File: config.mk
export PLATFORM = ihp-sg13g2
export DESIGN_NAME = mbldcm_capture_pwm
export DESIGN_NICKNAME = d
export VERILOG_FILES = /design/src/rtl/mbldcm_capture_pwm.sv
export SDC_FILE = /design/constraint.sdc
export NUM_CORES = 1
export LEC_CHECK = 0
export BUFFER_PORTS_ARGS = -buffer_cell sg13g2_buf_2
export CORE_ASPECT_RATIO = 0.7
export CORE_MARGIN = 20
export CORE_UTILIZATION = 61
export DETAILED_ROUTE_END_ITERATION = 12
export GPL_ROUTABILITY_DRIVEN = 0
export PLACE_DENSITY_LB_ADDON = 0.25
export SYNTH_ARGS = -nofsm -noshare
export SYNTH_HDL_FRONTEND = slang
export SYNTH_SLANG_ARGS = --single-unit
File: constraint.sdc
create_clock -name iClock -period 4.8 [get_ports iClock]
set_input_delay 1.2 -clock iClock [delete_from_list [all_inputs] [get_ports iClock]]
set_output_delay 1.2 -clock iClock [all_outputs]
set_load 0.02 [all_outputs]
File: src/rtl/mbldcm_capture_pwm.sv
// PWM capture: synchronises iPwm and measures period and high time in iClock cycles.
// Results appear with a one-cycle oValid strobe pSyncStages+1 clocks after the closing rising edge.
module mbldcm_capture_pwm #(
   parameter int pCounterWidth = 32,
   parameter int pSyncStages   = 2
) (
   input  logic                     iClock,
   input  logic                     iReset_n,
   input  logic                     iPwm,
   input  logic                     iEnable,
   input  logic [pCounterWidth-1:0] iTimeout,
   output logic [pCounterWidth-1:0] oPeriod,
   output logic [pCounterWidth-1:0] oHighTime,
   output logic                     oValid,
   output logic                     oTimeout,
   output logic                     oLevel
);

   localparam logic [pCounterWidth-1:0] CntMax = '1;
   localparam logic [pCounterWidth-1:0] CntOne = {{(pCounterWidth-1){1'b0}}, 1'b1};

   typedef enum logic [1:0] {ARM, MEAS_HIGH, MEAS_LOW} state_t;

   state_t                   state_q, state_d;
   logic [pSyncStages-1:0]   sync_q;
   logic                     prev_q;
   logic [pCounterWidth-1:0] cnt_q, cnt_d;
   logic [pCounterWidth-1:0] high_q, high_d;
   logic [pCounterWidth-1:0] period_q, period_d;
   logic [pCounterWidth-1:0] hightime_q, hightime_d;
   logic                     valid_q, valid_d;
   logic                     timeout_q, timeout_d;
   logic                     level, rise, fall, tmo_hit;
   logic [pCounterWidth-1:0] cnt_inc;

   assign level   = sync_q[pSyncStages-1];
   assign rise    = level & ~prev_q;
   assign fall    = ~level & prev_q;
   // Counter sticks at all-ones so an over-long period reads as saturated, never wrapped.
   assign cnt_inc = (cnt_q == CntMax) ? cnt_q : cnt_q + CntOne;
   // An edge in the same cycle wins over the timeout.
   assign tmo_hit = (iTimeout != '0) && (cnt_q >= iTimeout) && !rise && !fall;

   always_ff @(posedge iClock or negedge iReset_n) begin
      if (!iReset_n) begin
         sync_q     <= '0;
         prev_q     <= 1'b0;
         state_q    <= ARM;
         cnt_q      <= '0;
         high_q     <= '0;
         period_q   <= '0;
         hightime_q <= '0;
         valid_q    <= 1'b0;
         timeout_q  <= 1'b0;
      end else begin
         sync_q     <= {sync_q[pSyncStages-2:0], iPwm};
         prev_q     <= level;
         state_q    <= state_d;
         cnt_q      <= cnt_d;
         high_q     <= high_d;
         period_q   <= period_d;
         hightime_q <= hightime_d;
         valid_q    <= valid_d;
         timeout_q  <= timeout_d;
      end
   end

   always_comb begin
      state_d    = state_q;
      cnt_d      = cnt_q;
      high_d     = high_q;
      period_d   = period_q;
      hightime_d = hightime_q;
      valid_d    = 1'b0;
      timeout_d  = timeout_q;
      if (!iEnable) begin
         state_d   = ARM;
         cnt_d     = '0;
         timeout_d = 1'b0;
      end else begin
         case (state_q)
            MEAS_HIGH: begin
               cnt_d = cnt_inc;
               if (fall) begin
                  high_d  = cnt_q;
                  state_d = MEAS_LOW;
               end else if (tmo_hit) begin
                  timeout_d = 1'b1;
                  state_d   = ARM;
                  cnt_d     = '0;
               end
            end
            MEAS_LOW: begin
               cnt_d = cnt_inc;
               if (rise) begin
                  period_d   = cnt_q;
                  hightime_d = high_q;
                  valid_d    = 1'b1;
                  timeout_d  = 1'b0;
                  cnt_d      = CntOne;
                  state_d    = MEAS_HIGH;
               end else if (tmo_hit) begin
                  timeout_d = 1'b1;
                  state_d   = ARM;
                  cnt_d     = '0;
               end
            end
            default: begin
               // First rise only arms; a full period must follow before any result.
               cnt_d = '0;
               if (rise) begin
                  state_d = MEAS_HIGH;
                  cnt_d   = CntOne;
               end
            end
         endcase
      end
   end

   assign oPeriod   = period_q;
   assign oHighTime = hightime_q;
   assign oValid    = valid_q;
   assign oTimeout  = timeout_q;
   assign oLevel    = level;

endmodule

==> flow_summary.toml, run 1 <==
[sta]
drv_fanout = 1
final.min_clock_period_ps = 2660
relSlewSlack = 0.851
setup_violations = 0
setup_tns_ps = 0
fmax_ghz = 0.376
finalWorstSetupSlack_ps = 2140
slew_viol_final = 0
fin_skew_ps = 7.30
final_hold_viol_count = 0
finalCritPeriodShare = 0.554
rsz0062_at_grt = "false"
max_slew.worst_pin.slew_ps = 375

[cts]
root_buffer = "buf_8"
clockBufferDepth = 3
cts_sinks = 135
hold_buffers = 0
postCtsResizedCells = 0
cts_tree = "built"
clk_pin_slew_ps = 30
clkLatencyLatePin_ps = 370
cts_setup_buffers = 0
cts_htree_levels = 5
numCtsBuffers = 49

[route]
vias = 4634
via_per_inst = 6.51
metal3_length_mm = 10.2
dr_wl_metal4_microns = 647
drt-total-wl_mm = 22.1
first_pass_iters = 4
wl_per_cell_microns = 31.0
metal2_length_mm = 11.2
ant_nets = 0
drcViolationCount = 0
drt_iter0_markers = 311

[die]
die-area_sq_um = 31600
std_cell_rows = 29
num_tap_cells = 0
start_util = 0.641
io_pins = 103
die_y_microns = 155
core_sq_um = 17900
die_w_microns = 204

[finish]
drive_gt1_frac = 0.218
fin_nets = 743
fillers = 687
antenna_cells = 0
syn_to_final_growth_pct = 20.8

[yosys]
syn-num-nets = 588
synth_top_area_cell = "dfrbpq_1"
synth_cells = 552
yosysSeqAreaShare = 0.575
synth-warning-count = 1
ys_seq_elements = 135
synth_area_leaders = "dfrbpq_1 58%, mux2_1 15%, a21oi_1 2.7%, buf_1 2.1%, o21ai_1 2.1%"
syn_area_sq_um = 11500
synth.distinct_cells = 31
netlist.area_leader.share = 0.575
syn_avg_cell_area_sq_um = 20.8

[critical_path]
timing.rr.end = "cnt_q[27]"
start_kind = "input port"
r2r_start = "cnt_q[0]"
arrival_ps = 2890
cp_max_fo = 7
r2r_setup_slack_ps = 2300
critical_path_class = "in2reg"
reg2regPathDepth = 8
required_ps = 5040
critPathCaptureType = "flop"

[worst_hold_path]
min_from = "sync_q[0]"
min_path_cells = 0
hold_class = "reg2reg"
min_to = "sync_q[1]"

[grt]
antenna_found_initial = 0
grt_max_degree = 17
gr-usage-all-layers = 0.0946
grt_pass1_wl_mm = 34.3
gr-total-overflow = 0
grt_pass1_vias = 4933

[outcome]
violations = "max-fanout violations"
status = "finished with violations"

[placed_design]
dp_slack_ps = 1830
hpwl_mm = 16.5
place.port_buffers = 102

[flow_run]
cap_violations = 0

[power_and_ir_drop]
powerDensity_nw_per_um2 = 215
max-vdd-ir-drop_mv = 3.07
p_leak_nw = 365
layer usage:
layer | part of all wire | global-route usage
Metal5 | 0.0011 | 0
Metal4 | 0.029 | 0.000567
Metal3 | 0.46 | 0.158
Metal2 | 0.51 | 0.228
worst max-delay path, stage by stage:
cell and delay [ps]:
buf_2 80, xor2_1 110, nor4_1 230, nand2_1 100, a221oi_1 150, or4_1 140
a221oi_1 160, o21ai_1 300, buf_1 190, buf_1 170, a21oi_1 70
sequential cells by signal (all words and copies together), names as in the netlist:
name       count
prev_q         1
oTimeout       1
oValid         1
high_q        32
sync_q         2
state_q        2
oPeriod       32
cnt_q         32
oHighTime     32
through the flow:
step | area (sq um) | total power [W] | cells | hold slack, ps | util
6_report | 13900 | 0.00299 | 712 | 192 | 0.774
5_1_grt | 13900 | 0.00306 | 712 | 196 | 0.774
4_1_cts | 13900 | 0.00299 | 712 | 192 | 0.774
3_5_place_dp | 12300 | 0.00160 | 656 | 190 | 0.688
3_3_place_gp | 12300 | 0.00160 | 656 | 186 | 0.688
2_1_floorplan | 11500 | 0.00157 | 552 | 184 | -
layout by cell type, fill, tap and decap left out, types with 16 or more instances in the layout:
cell	instances
dfrbpq_1	135
buf_2	103
mux2_1	96
buf_1	47
a21oi_1	34
buf_8	33
inv_1	31
o21ai_1	26
nand2_1	21
nand2b_1	20
nor2_1	17
buf_16	16
Yosys cell counts:
cell type / instances
nor3_2: 1
xor2_1: 14
nor4_1: 10
or2_1: 4
xnor2_1: 15
nand3b_1: 3
nand4_1: 13
and4_2: 1
o21ai_1: 26
nand2b_1: 20
a22oi_1: 3
nor2b_1: 14
nand2_1: 21
and3_1: 5
nor2_1: 17
nor4_2: 1
dfrbpq_1: 135
a21oi_1: 34
a21o_1: 4
inv_1: 24
buf_2: 8
a221oi_1: 10
or4_1: 1
nand3_1: 12
mux2_1: 96
buf_8: 5
buf_1: 33
and4_1: 6
nor3_1: 8
or3_1: 1
and2_1: 7
report_power, final:
group | internal [W] | switching, W | total, W
Clock | 0.000990 | 0.000407 | 0.00140
Sequential | 0.00153 | 0.00000276 | 0.00153
Combinational | 0.0000221 | 0.0000381 | 0.0000603
Total | 0.00254 | 0.000448 | 0.00299
final cells by class:
| class | count | area [sq um] | share of cell area |
|---|---|---|---|
| clock buffers | 49 | 1500 | 0.108 |
| clock inverters | 7 | 38.1 | 0.00274 |
| inverters | 24 | 131 | 0.00941 |
| multi-input cells | 347 | 4320 | 0.311 |
| flip-flops and latches | 135 | 6610 | 0.476 |
| repair buffers | 150 | 1280 | 0.0919 |
worst max-delay path by stage:
stage / startpoint / to / slack, ps
2_1_floorplan: iTimeout[19] / cnt_q[30] / 2380
3_3_place_gp: iTimeout[14] / cnt_q[8] / 1960
3_5_place_dp: iTimeout[19] / cnt_q[2] / 1830
4_1_cts: iTimeout[19] / cnt_q[4] / 2200
5_1_grt: iTimeout[19] / cnt_q[4] / 2020
6_report: iTimeout[19] / cnt_q[4] / 2140
logic make-up after synthesis:
kind of cell	after synthesis	synth area share
flops	135	0.575
xor+xnor	29	0.0366
compound gates	77	0.0672
buf+inv	70	0.0488
simple gates	145	0.121
mux	96	0.152
No activity file was read; power rests on OpenSTA's default activity.
==> run 2: changes to the inputs <==
--- a/config.mk
+++ b/config.mk
@@ -5,10 +5,11 @@
 export SDC_FILE = /design/constraint.sdc
 export NUM_CORES = 1
 export LEC_CHECK = 0
+export ABC_AREA = 1
 export BUFFER_PORTS_ARGS = -buffer_cell sg13g2_buf_2
 export CORE_ASPECT_RATIO = 0.7
 export CORE_MARGIN = 20
-export CORE_UTILIZATION = 61
+export CORE_UTILIZATION = 51
 export DETAILED_ROUTE_END_ITERATION = 12
 export GPL_ROUTABILITY_DRIVEN = 0
 export PLACE_DENSITY_LB_ADDON = 0.25
==> constraint.sdc (replaced) <==
create_clock -name iClock -period 2.4 [get_ports iClock]
set_input_delay 0.6 -clock iClock [delete_from_list [all_inputs] [get_ports iClock]]
set_output_delay 0.6 -clock iClock [all_outputs]
set_load 0.02 [all_outputs]
==> flow_summary.toml, run 2 <==
[outcome]
status = "finished with violations"
violations = "max-fanout violations"

[yosys]
synth_top_area_cell = "dfrbpq_1"
syn-num-nets = 662
synth-warning-count = 1
synth_common_cells = "135 x dfrbpq_1, 102 x nand2_1, 77 x o21ai_1, 68 x inv_1, 32 x mux2_1"
synth_cells = 626
synth_area_leaders = "dfrbpq_1 59%, nand2_1 6.6%, o21ai_1 6.2%, mux2_1 5.2%, inv_1 3.3%"
syn_avg_cell_area_sq_um = 17.9
yosysMostFrequentCell = "dfrbpq_1"
ys_seq_elements = 135
netlist.area_leader.share = 0.589
yosysSeqAreaShare = 0.589
syn_area_sq_um = 11200
synthFlopType = "dfrbpq_1"
synth.distinct_cells = 28

[critical_path]
critPathMaxStageDelay_ps = 210
critical_path_class = "reg2reg"
cp_max_fo = 7
critPathSlowestCell = "dfrbpq_2"
cp_cell_sequence = "nand2_2 -> nor3_2 -> nand4_1 -> nor3_2 -> nand4_1 -> nor3_2 -> nand4_1 -> nor3_2 -> nand4_1 -> nor2_2 -> nand3_1 -> buf_1 -> buf_2 -> a21oi_1"
start_kind = "flop"
required_ps = 2630
arrival_ps = 2380
critPathCaptureType = "flop"
reg2regPathDepth = 14

[route]
drcViolationCount = 0
drt_iter0_markers = 242
drt-total-wl_mm = 22.4
wl_per_cell_microns = 27.0
via_per_inst = 6.06
vias = 5020
first_pass_iters = 4
ant_nets = 0

[grt]
gr-usage-all-layers = 0.0850
grt_pass1_vias = 5187
antenna_found_initial = 0
gr-total-overflow = 0
grt_pass1_wl_mm = 35.0
grt_max_degree = 17

[cts]
postCtsResizedCells = 0
hold_buffers = 0
root_buffer = "buf_8"
cts_setup_buffers = 0
numCtsBuffers = 49
cts_tree = "built"
clkLatencyLatePin_ps = 370
cts_sinks = 135
clk_pin_slew_ps = 30
cts_htree_levels = 5
clockBufferDepth = 3

[finish]
antenna_cells = 0
fin_nets = 858
multi_input_area_sq_um = 3940
layout_common_cells = "133 x dfrbpq_1, 109 x buf_2, 102 x nand2_1"
fillers = 1038
syn_to_final_growth_pct = 24.4
drive_gt1_frac = 0.231
utilization = 0.652
final_common_cell = "dfrbpq_1"
seq_area_sq_um = 6620

[placed_design]
dp_slack_ps = 84.9
hpwl_mm = 17.3
place.port_buffers = 102

[die]
num_tap_cells = 0
std_cell_rows = 32
io_pins = 103
die_w_microns = 217
core_sq_um = 21400
die-area_sq_um = 35700
die_y_microns = 164
start_util = 0.524

[sta]
holdWs_ps = 192
slew_viol_final = 0
finalWorstSetupSlack_ps = 249
setup_violations = 0
drv_fanout = 1
final_hold_viol_count = 0
finalCritPeriodShare = 0.896
fmax_ghz = 0.465
relSlewSlack = 0.874
max_slew.worst_pin.slew_ps = 315
final.min_clock_period_ps = 2150
fin_skew_ps = 12.6
rsz0062_at_grt = "false"

[power_and_ir_drop]
swShare = 0.167
combPwrFrac = 0.051
p_leak_nw = 568
p_switching_w = 0.00105
powerDensity_nw_per_um2 = 449
clockPowerShare = 0.448
p_int_w = 0.00522
seqPwrFrac = 0.502
max-vdd-ir-drop_mv = 9.57

[worst_hold_path]
hold_class = "reg2reg"
min_path_cells = 0

[flow_run]
cap_violations = 0
-- run 2: cell types whose count changed after synthesis, moves of 8 or more --
cell	before	now
buf_2	8	0
inv_1	24	68
o21ai_1	26	77
nor2_1	17	25
nand2_1	21	102
xor2_1	14	0
a22oi_1	3	13
a21oi_1	34	23
mux2_1	96	32
buf_1	33	25
a21oi_2	0	20
-- run 2: kinds of logic after synthesis --
logic type,synth area share
simple gates,0.157
compound gates,0.123
mux,0.0517
buf+inv,0.0598
flops,0.589
xor+xnor,0.0194
-- run 2: layout make-up --
type,instances,share of cell area
inverters,70,0.0276
multi-input cells,393,0.282
clock inverters,7,0.00273
flip-flops and latches,135,0.474
repair buffers,173,0.105
clock buffers,50,0.108
-- run 2: routing by layer --
layer,share of wire,track usage,wire length (microns),vias up
Metal1,-,-,-,2604
Metal2,0.53,0.216,11900,2313
Metal3,0.44,0.134,9740,101
Metal4,0.033,0.00115,736,2
Metal5,0.00067,0,15,-
-- run 2: worst max-delay path: cells and delay by family, from the launching register on --
kind | cells | cell delay [ps]
buffers and inverters | 2 | 370
flip-flops | 1 | 210
AO/OA/AOI/OAI | 1 | 80
AND/OR/NAND/NOR | 11 | 1370
-- run 2: worst paths after layout --
kind,startpoint,to,slack (ps)
worst max-delay path,cnt_q[0],cnt_q[2],250
worst min-delay path,sync_q[0],sync_q[1],190
worst max register to register,cnt_q[0],cnt_q[2],250
worst min register to register,sync_q[0],sync_q[1],190
max in group asynchronous,iReset_n,oPeriod[16],1260
min in group asynchronous,iReset_n,oHighTime[30],480
-- run 2: per-stage QoR --
step / std cells / cell area [sq um] / total power, W / TNS, ps
after floorplan: 626 / 11200 / 0.00334 / -1470
after global placement: 771 / 12400 / 0.00348 / 0
after detailed placement: 771 / 12400 / 0.00348 / 0
after CTS: 828 / 14000 / 0.00629 / 0
after global routing: 828 / 14000 / 0.00644 / 0
final: 828 / 14000 / 0.00626 / 0
-- run 2: power by group through the flow --
stage               sequential [W]  combinational (W)  clock [W]
detailed placement         0.00317           0.000318          0
finish                     0.00314           0.000316    0.00280
CTS                        0.00314           0.000319    0.00283
global route               0.00315           0.000351    0.00294
floorplan                  0.00317           0.000169          0
global placement           0.00316           0.000310          0
==> run 3: changes to the inputs <==
--- a/config.mk
+++ b/config.mk
@@ -7,12 +7,15 @@
 export LEC_CHECK = 0
 export ABC_AREA = 1
 export BUFFER_PORTS_ARGS = -buffer_cell sg13g2_buf_2
+export CELL_PAD_IN_SITES_DETAIL_PLACEMENT = 0
+export CELL_PAD_IN_SITES_GLOBAL_PLACEMENT = 1
 export CORE_ASPECT_RATIO = 0.7
 export CORE_MARGIN = 20
-export CORE_UTILIZATION = 51
+export CORE_UTILIZATION = 41
 export DETAILED_ROUTE_END_ITERATION = 12
 export GPL_ROUTABILITY_DRIVEN = 0
 export PLACE_DENSITY_LB_ADDON = 0.25
+export RECOVER_POWER = 50
 export SYNTH_ARGS = -nofsm -noshare
 export SYNTH_HDL_FRONTEND = slang
 export SYNTH_SLANG_ARGS = --single-unit
==> flow_summary.toml, run 3 (same netlist as run 2, synthesis figures left out) <==
[sta]
drv_fanout = 1
fin_skew_ps = 10.2
final.min_clock_period_ps = 2090
max_slew.worst_pin.slew_ps = 348
finalCritPeriodShare = 0.870
setup_tns_ps = 0
relSlewSlack = 0.861
rsz0062_at_grt = "false"
fmax_ghz = 0.479
slew_viol_final = 0
setup_violations = 0
final_hold_viol_count = 0

[power_and_ir_drop]
clockPowerShare = 0.447
p_leak_nw = 846
swShare = 0.167
p_int_w = 0.00522
combPwrFrac = 0.052
seqPwrFrac = 0.502
powerDensity_nw_per_um2 = 449
p_switching_w = 0.00104
max-vdd-ir-drop_mv = 7.13

[route]
drcViolationCount = 0
via_per_inst = 5.93
drt-total-wl_mm = 22.8
ant_nets = 0
wl_per_cell_microns = 27.6
first_pass_iters = 4
vias = 4914
drt_iter0_markers = 219

[cts]
cts_sinks = 135
cts_htree_levels = 5
clockBufferDepth = 3
clk_pin_slew_ps = 30
hold_buffers = 0
cts_setup_buffers = 0
numCtsBuffers = 49
cts_tree = "built"
postCtsResizedCells = 0
root_buffer = "buf_8"
clkLatencyLatePin_ps = 370

[critical_path]
critPathMaxStageDelay_ps = 210
cp_num_buf_inv = 2
arrival_ps = 2330
critPathSlowestCell = "dfrbpq_2"
cp_max_fo = 8
critPathCaptureType = "flop"
critical_path_class = "reg2reg"
crit_family = "simple AND/OR/NAND/NOR gates"
required_ps = 2640
start_kind = "flop"
cp_cell_sequence = "nand2_2 -> nor3_2 -> nand4_1 -> nor3_2 -> nand4_1 -> nor3_2 -> nand4_1 -> nor3_2 -> nand4_1 -> nor2_2 -> nand3_1 -> buf_1 -> buf_2 -> a21oi_2"

[finish]
design_area_sq_um = 14000
fillers = 1458
antenna_cells = 0
fin_nets = 860
final_common_cell = "dfrbpq_1"
syn_to_final_growth_pct = 24.3
layout_common_cells = "133 x dfrbpq_1, 102 x nand2_1, 97 x buf_2"
drive_gt1_frac = 0.217

[die]
die_y_microns = 178
die-area_sq_um = 42400
std_cell_rows = 35
core_sq_um = 26100
start_util = 0.430
num_tap_cells = 0
io_pins = 103
die_w_microns = 238

[grt]
gr-usage-all-layers = 0.0729
grt_pass1_wl_mm = 35.7
grt_pass1_vias = 5353
gr-total-overflow = 0
antenna_found_initial = 0
grt_max_degree = 17

[worst_hold_path]
hold_class = "reg2reg"

[outcome]
violations = "max-fanout violations"
status = "finished with violations"

[placed_design]
placed_area_sq_um = 12500
place.port_buffers = 102
hpwl_mm = 18.0

[flow_run]
cap_violations = 0
==> run 3: final timing paths <==
check                           slack [ps]            to  startpoint  depth (start not counted)
worst max-delay path                   310     cnt_q[18]    cnt_q[0]                         14
worst min-delay path                   190     sync_q[1]   sync_q[0]                          0
worst max register to register         310     cnt_q[18]    cnt_q[0]                         14
worst min register to register         190     sync_q[1]   sync_q[0]                          0
max in group asynchronous             1040      cnt_q[1]    iReset_n                          4
min in group asynchronous              590  oHighTime[1]    iReset_n                          1
==> run 3: layer usage <==
layer	wire, microns	GRT usage
Metal2	12300	0.180
Metal3	10000	0.118
Metal4	454	0.00106
Metal5	36	0
==> run 3: per-stage QoR <==
step / setup slack [ps] / instances / utilization / hold slack (ps) / power, W
floorplan: -72.6 / 626 / - / 184 / 0.00334
global placement: 73.1 / 773 / 0.477 / 185 / 0.00349
detailed placement: 91.0 / 773 / 0.477 / 184 / 0.00349
CTS: 294 / 829 / 0.536 / 191 / 0.00629
global route: 74.1 / 829 / 0.535 / 200 / 0.00644
finish: 312 / 829 / 0.535 / 191 / 0.00626
==> run 3: final cells by class <==
type | instances | area, sq um | share of cell area
flip-flops and latches | 135 | 6620 | 0.474
clock inverters | 7 | 38.1 | 0.00273
clock buffers | 49 | 1500 | 0.108
multi-input cells | 393 | 3940 | 0.283
repair buffers | 175 | 1470 | 0.105
inverters | 70 | 385 | 0.0276
==> run 3: worst reg2reg max path, stage delays in order, from the launching register on <==
cell and delay (ps):
dfrbpq_2 210, nand2_2 80, nor3_2 90, nand4_1 160
nor3_2 120, nand4_1 170, nor3_2 110, nand4_1 150
nor3_2 110, nand4_1 150, nor2_2 90, nand3_1 110
buf_1 160, buf_2 170, a21oi_2 80
==> run 3: power by group through the flow <==
stage               clock [W]  combinational (W)  sequential (W)
detailed placement          0           0.000328         0.00317
floorplan                   0           0.000169         0.00317
global route          0.00294           0.000361         0.00315
global placement            0           0.000323         0.00317
CTS                   0.00282           0.000329         0.00314
finish                0.00280           0.000323         0.00314
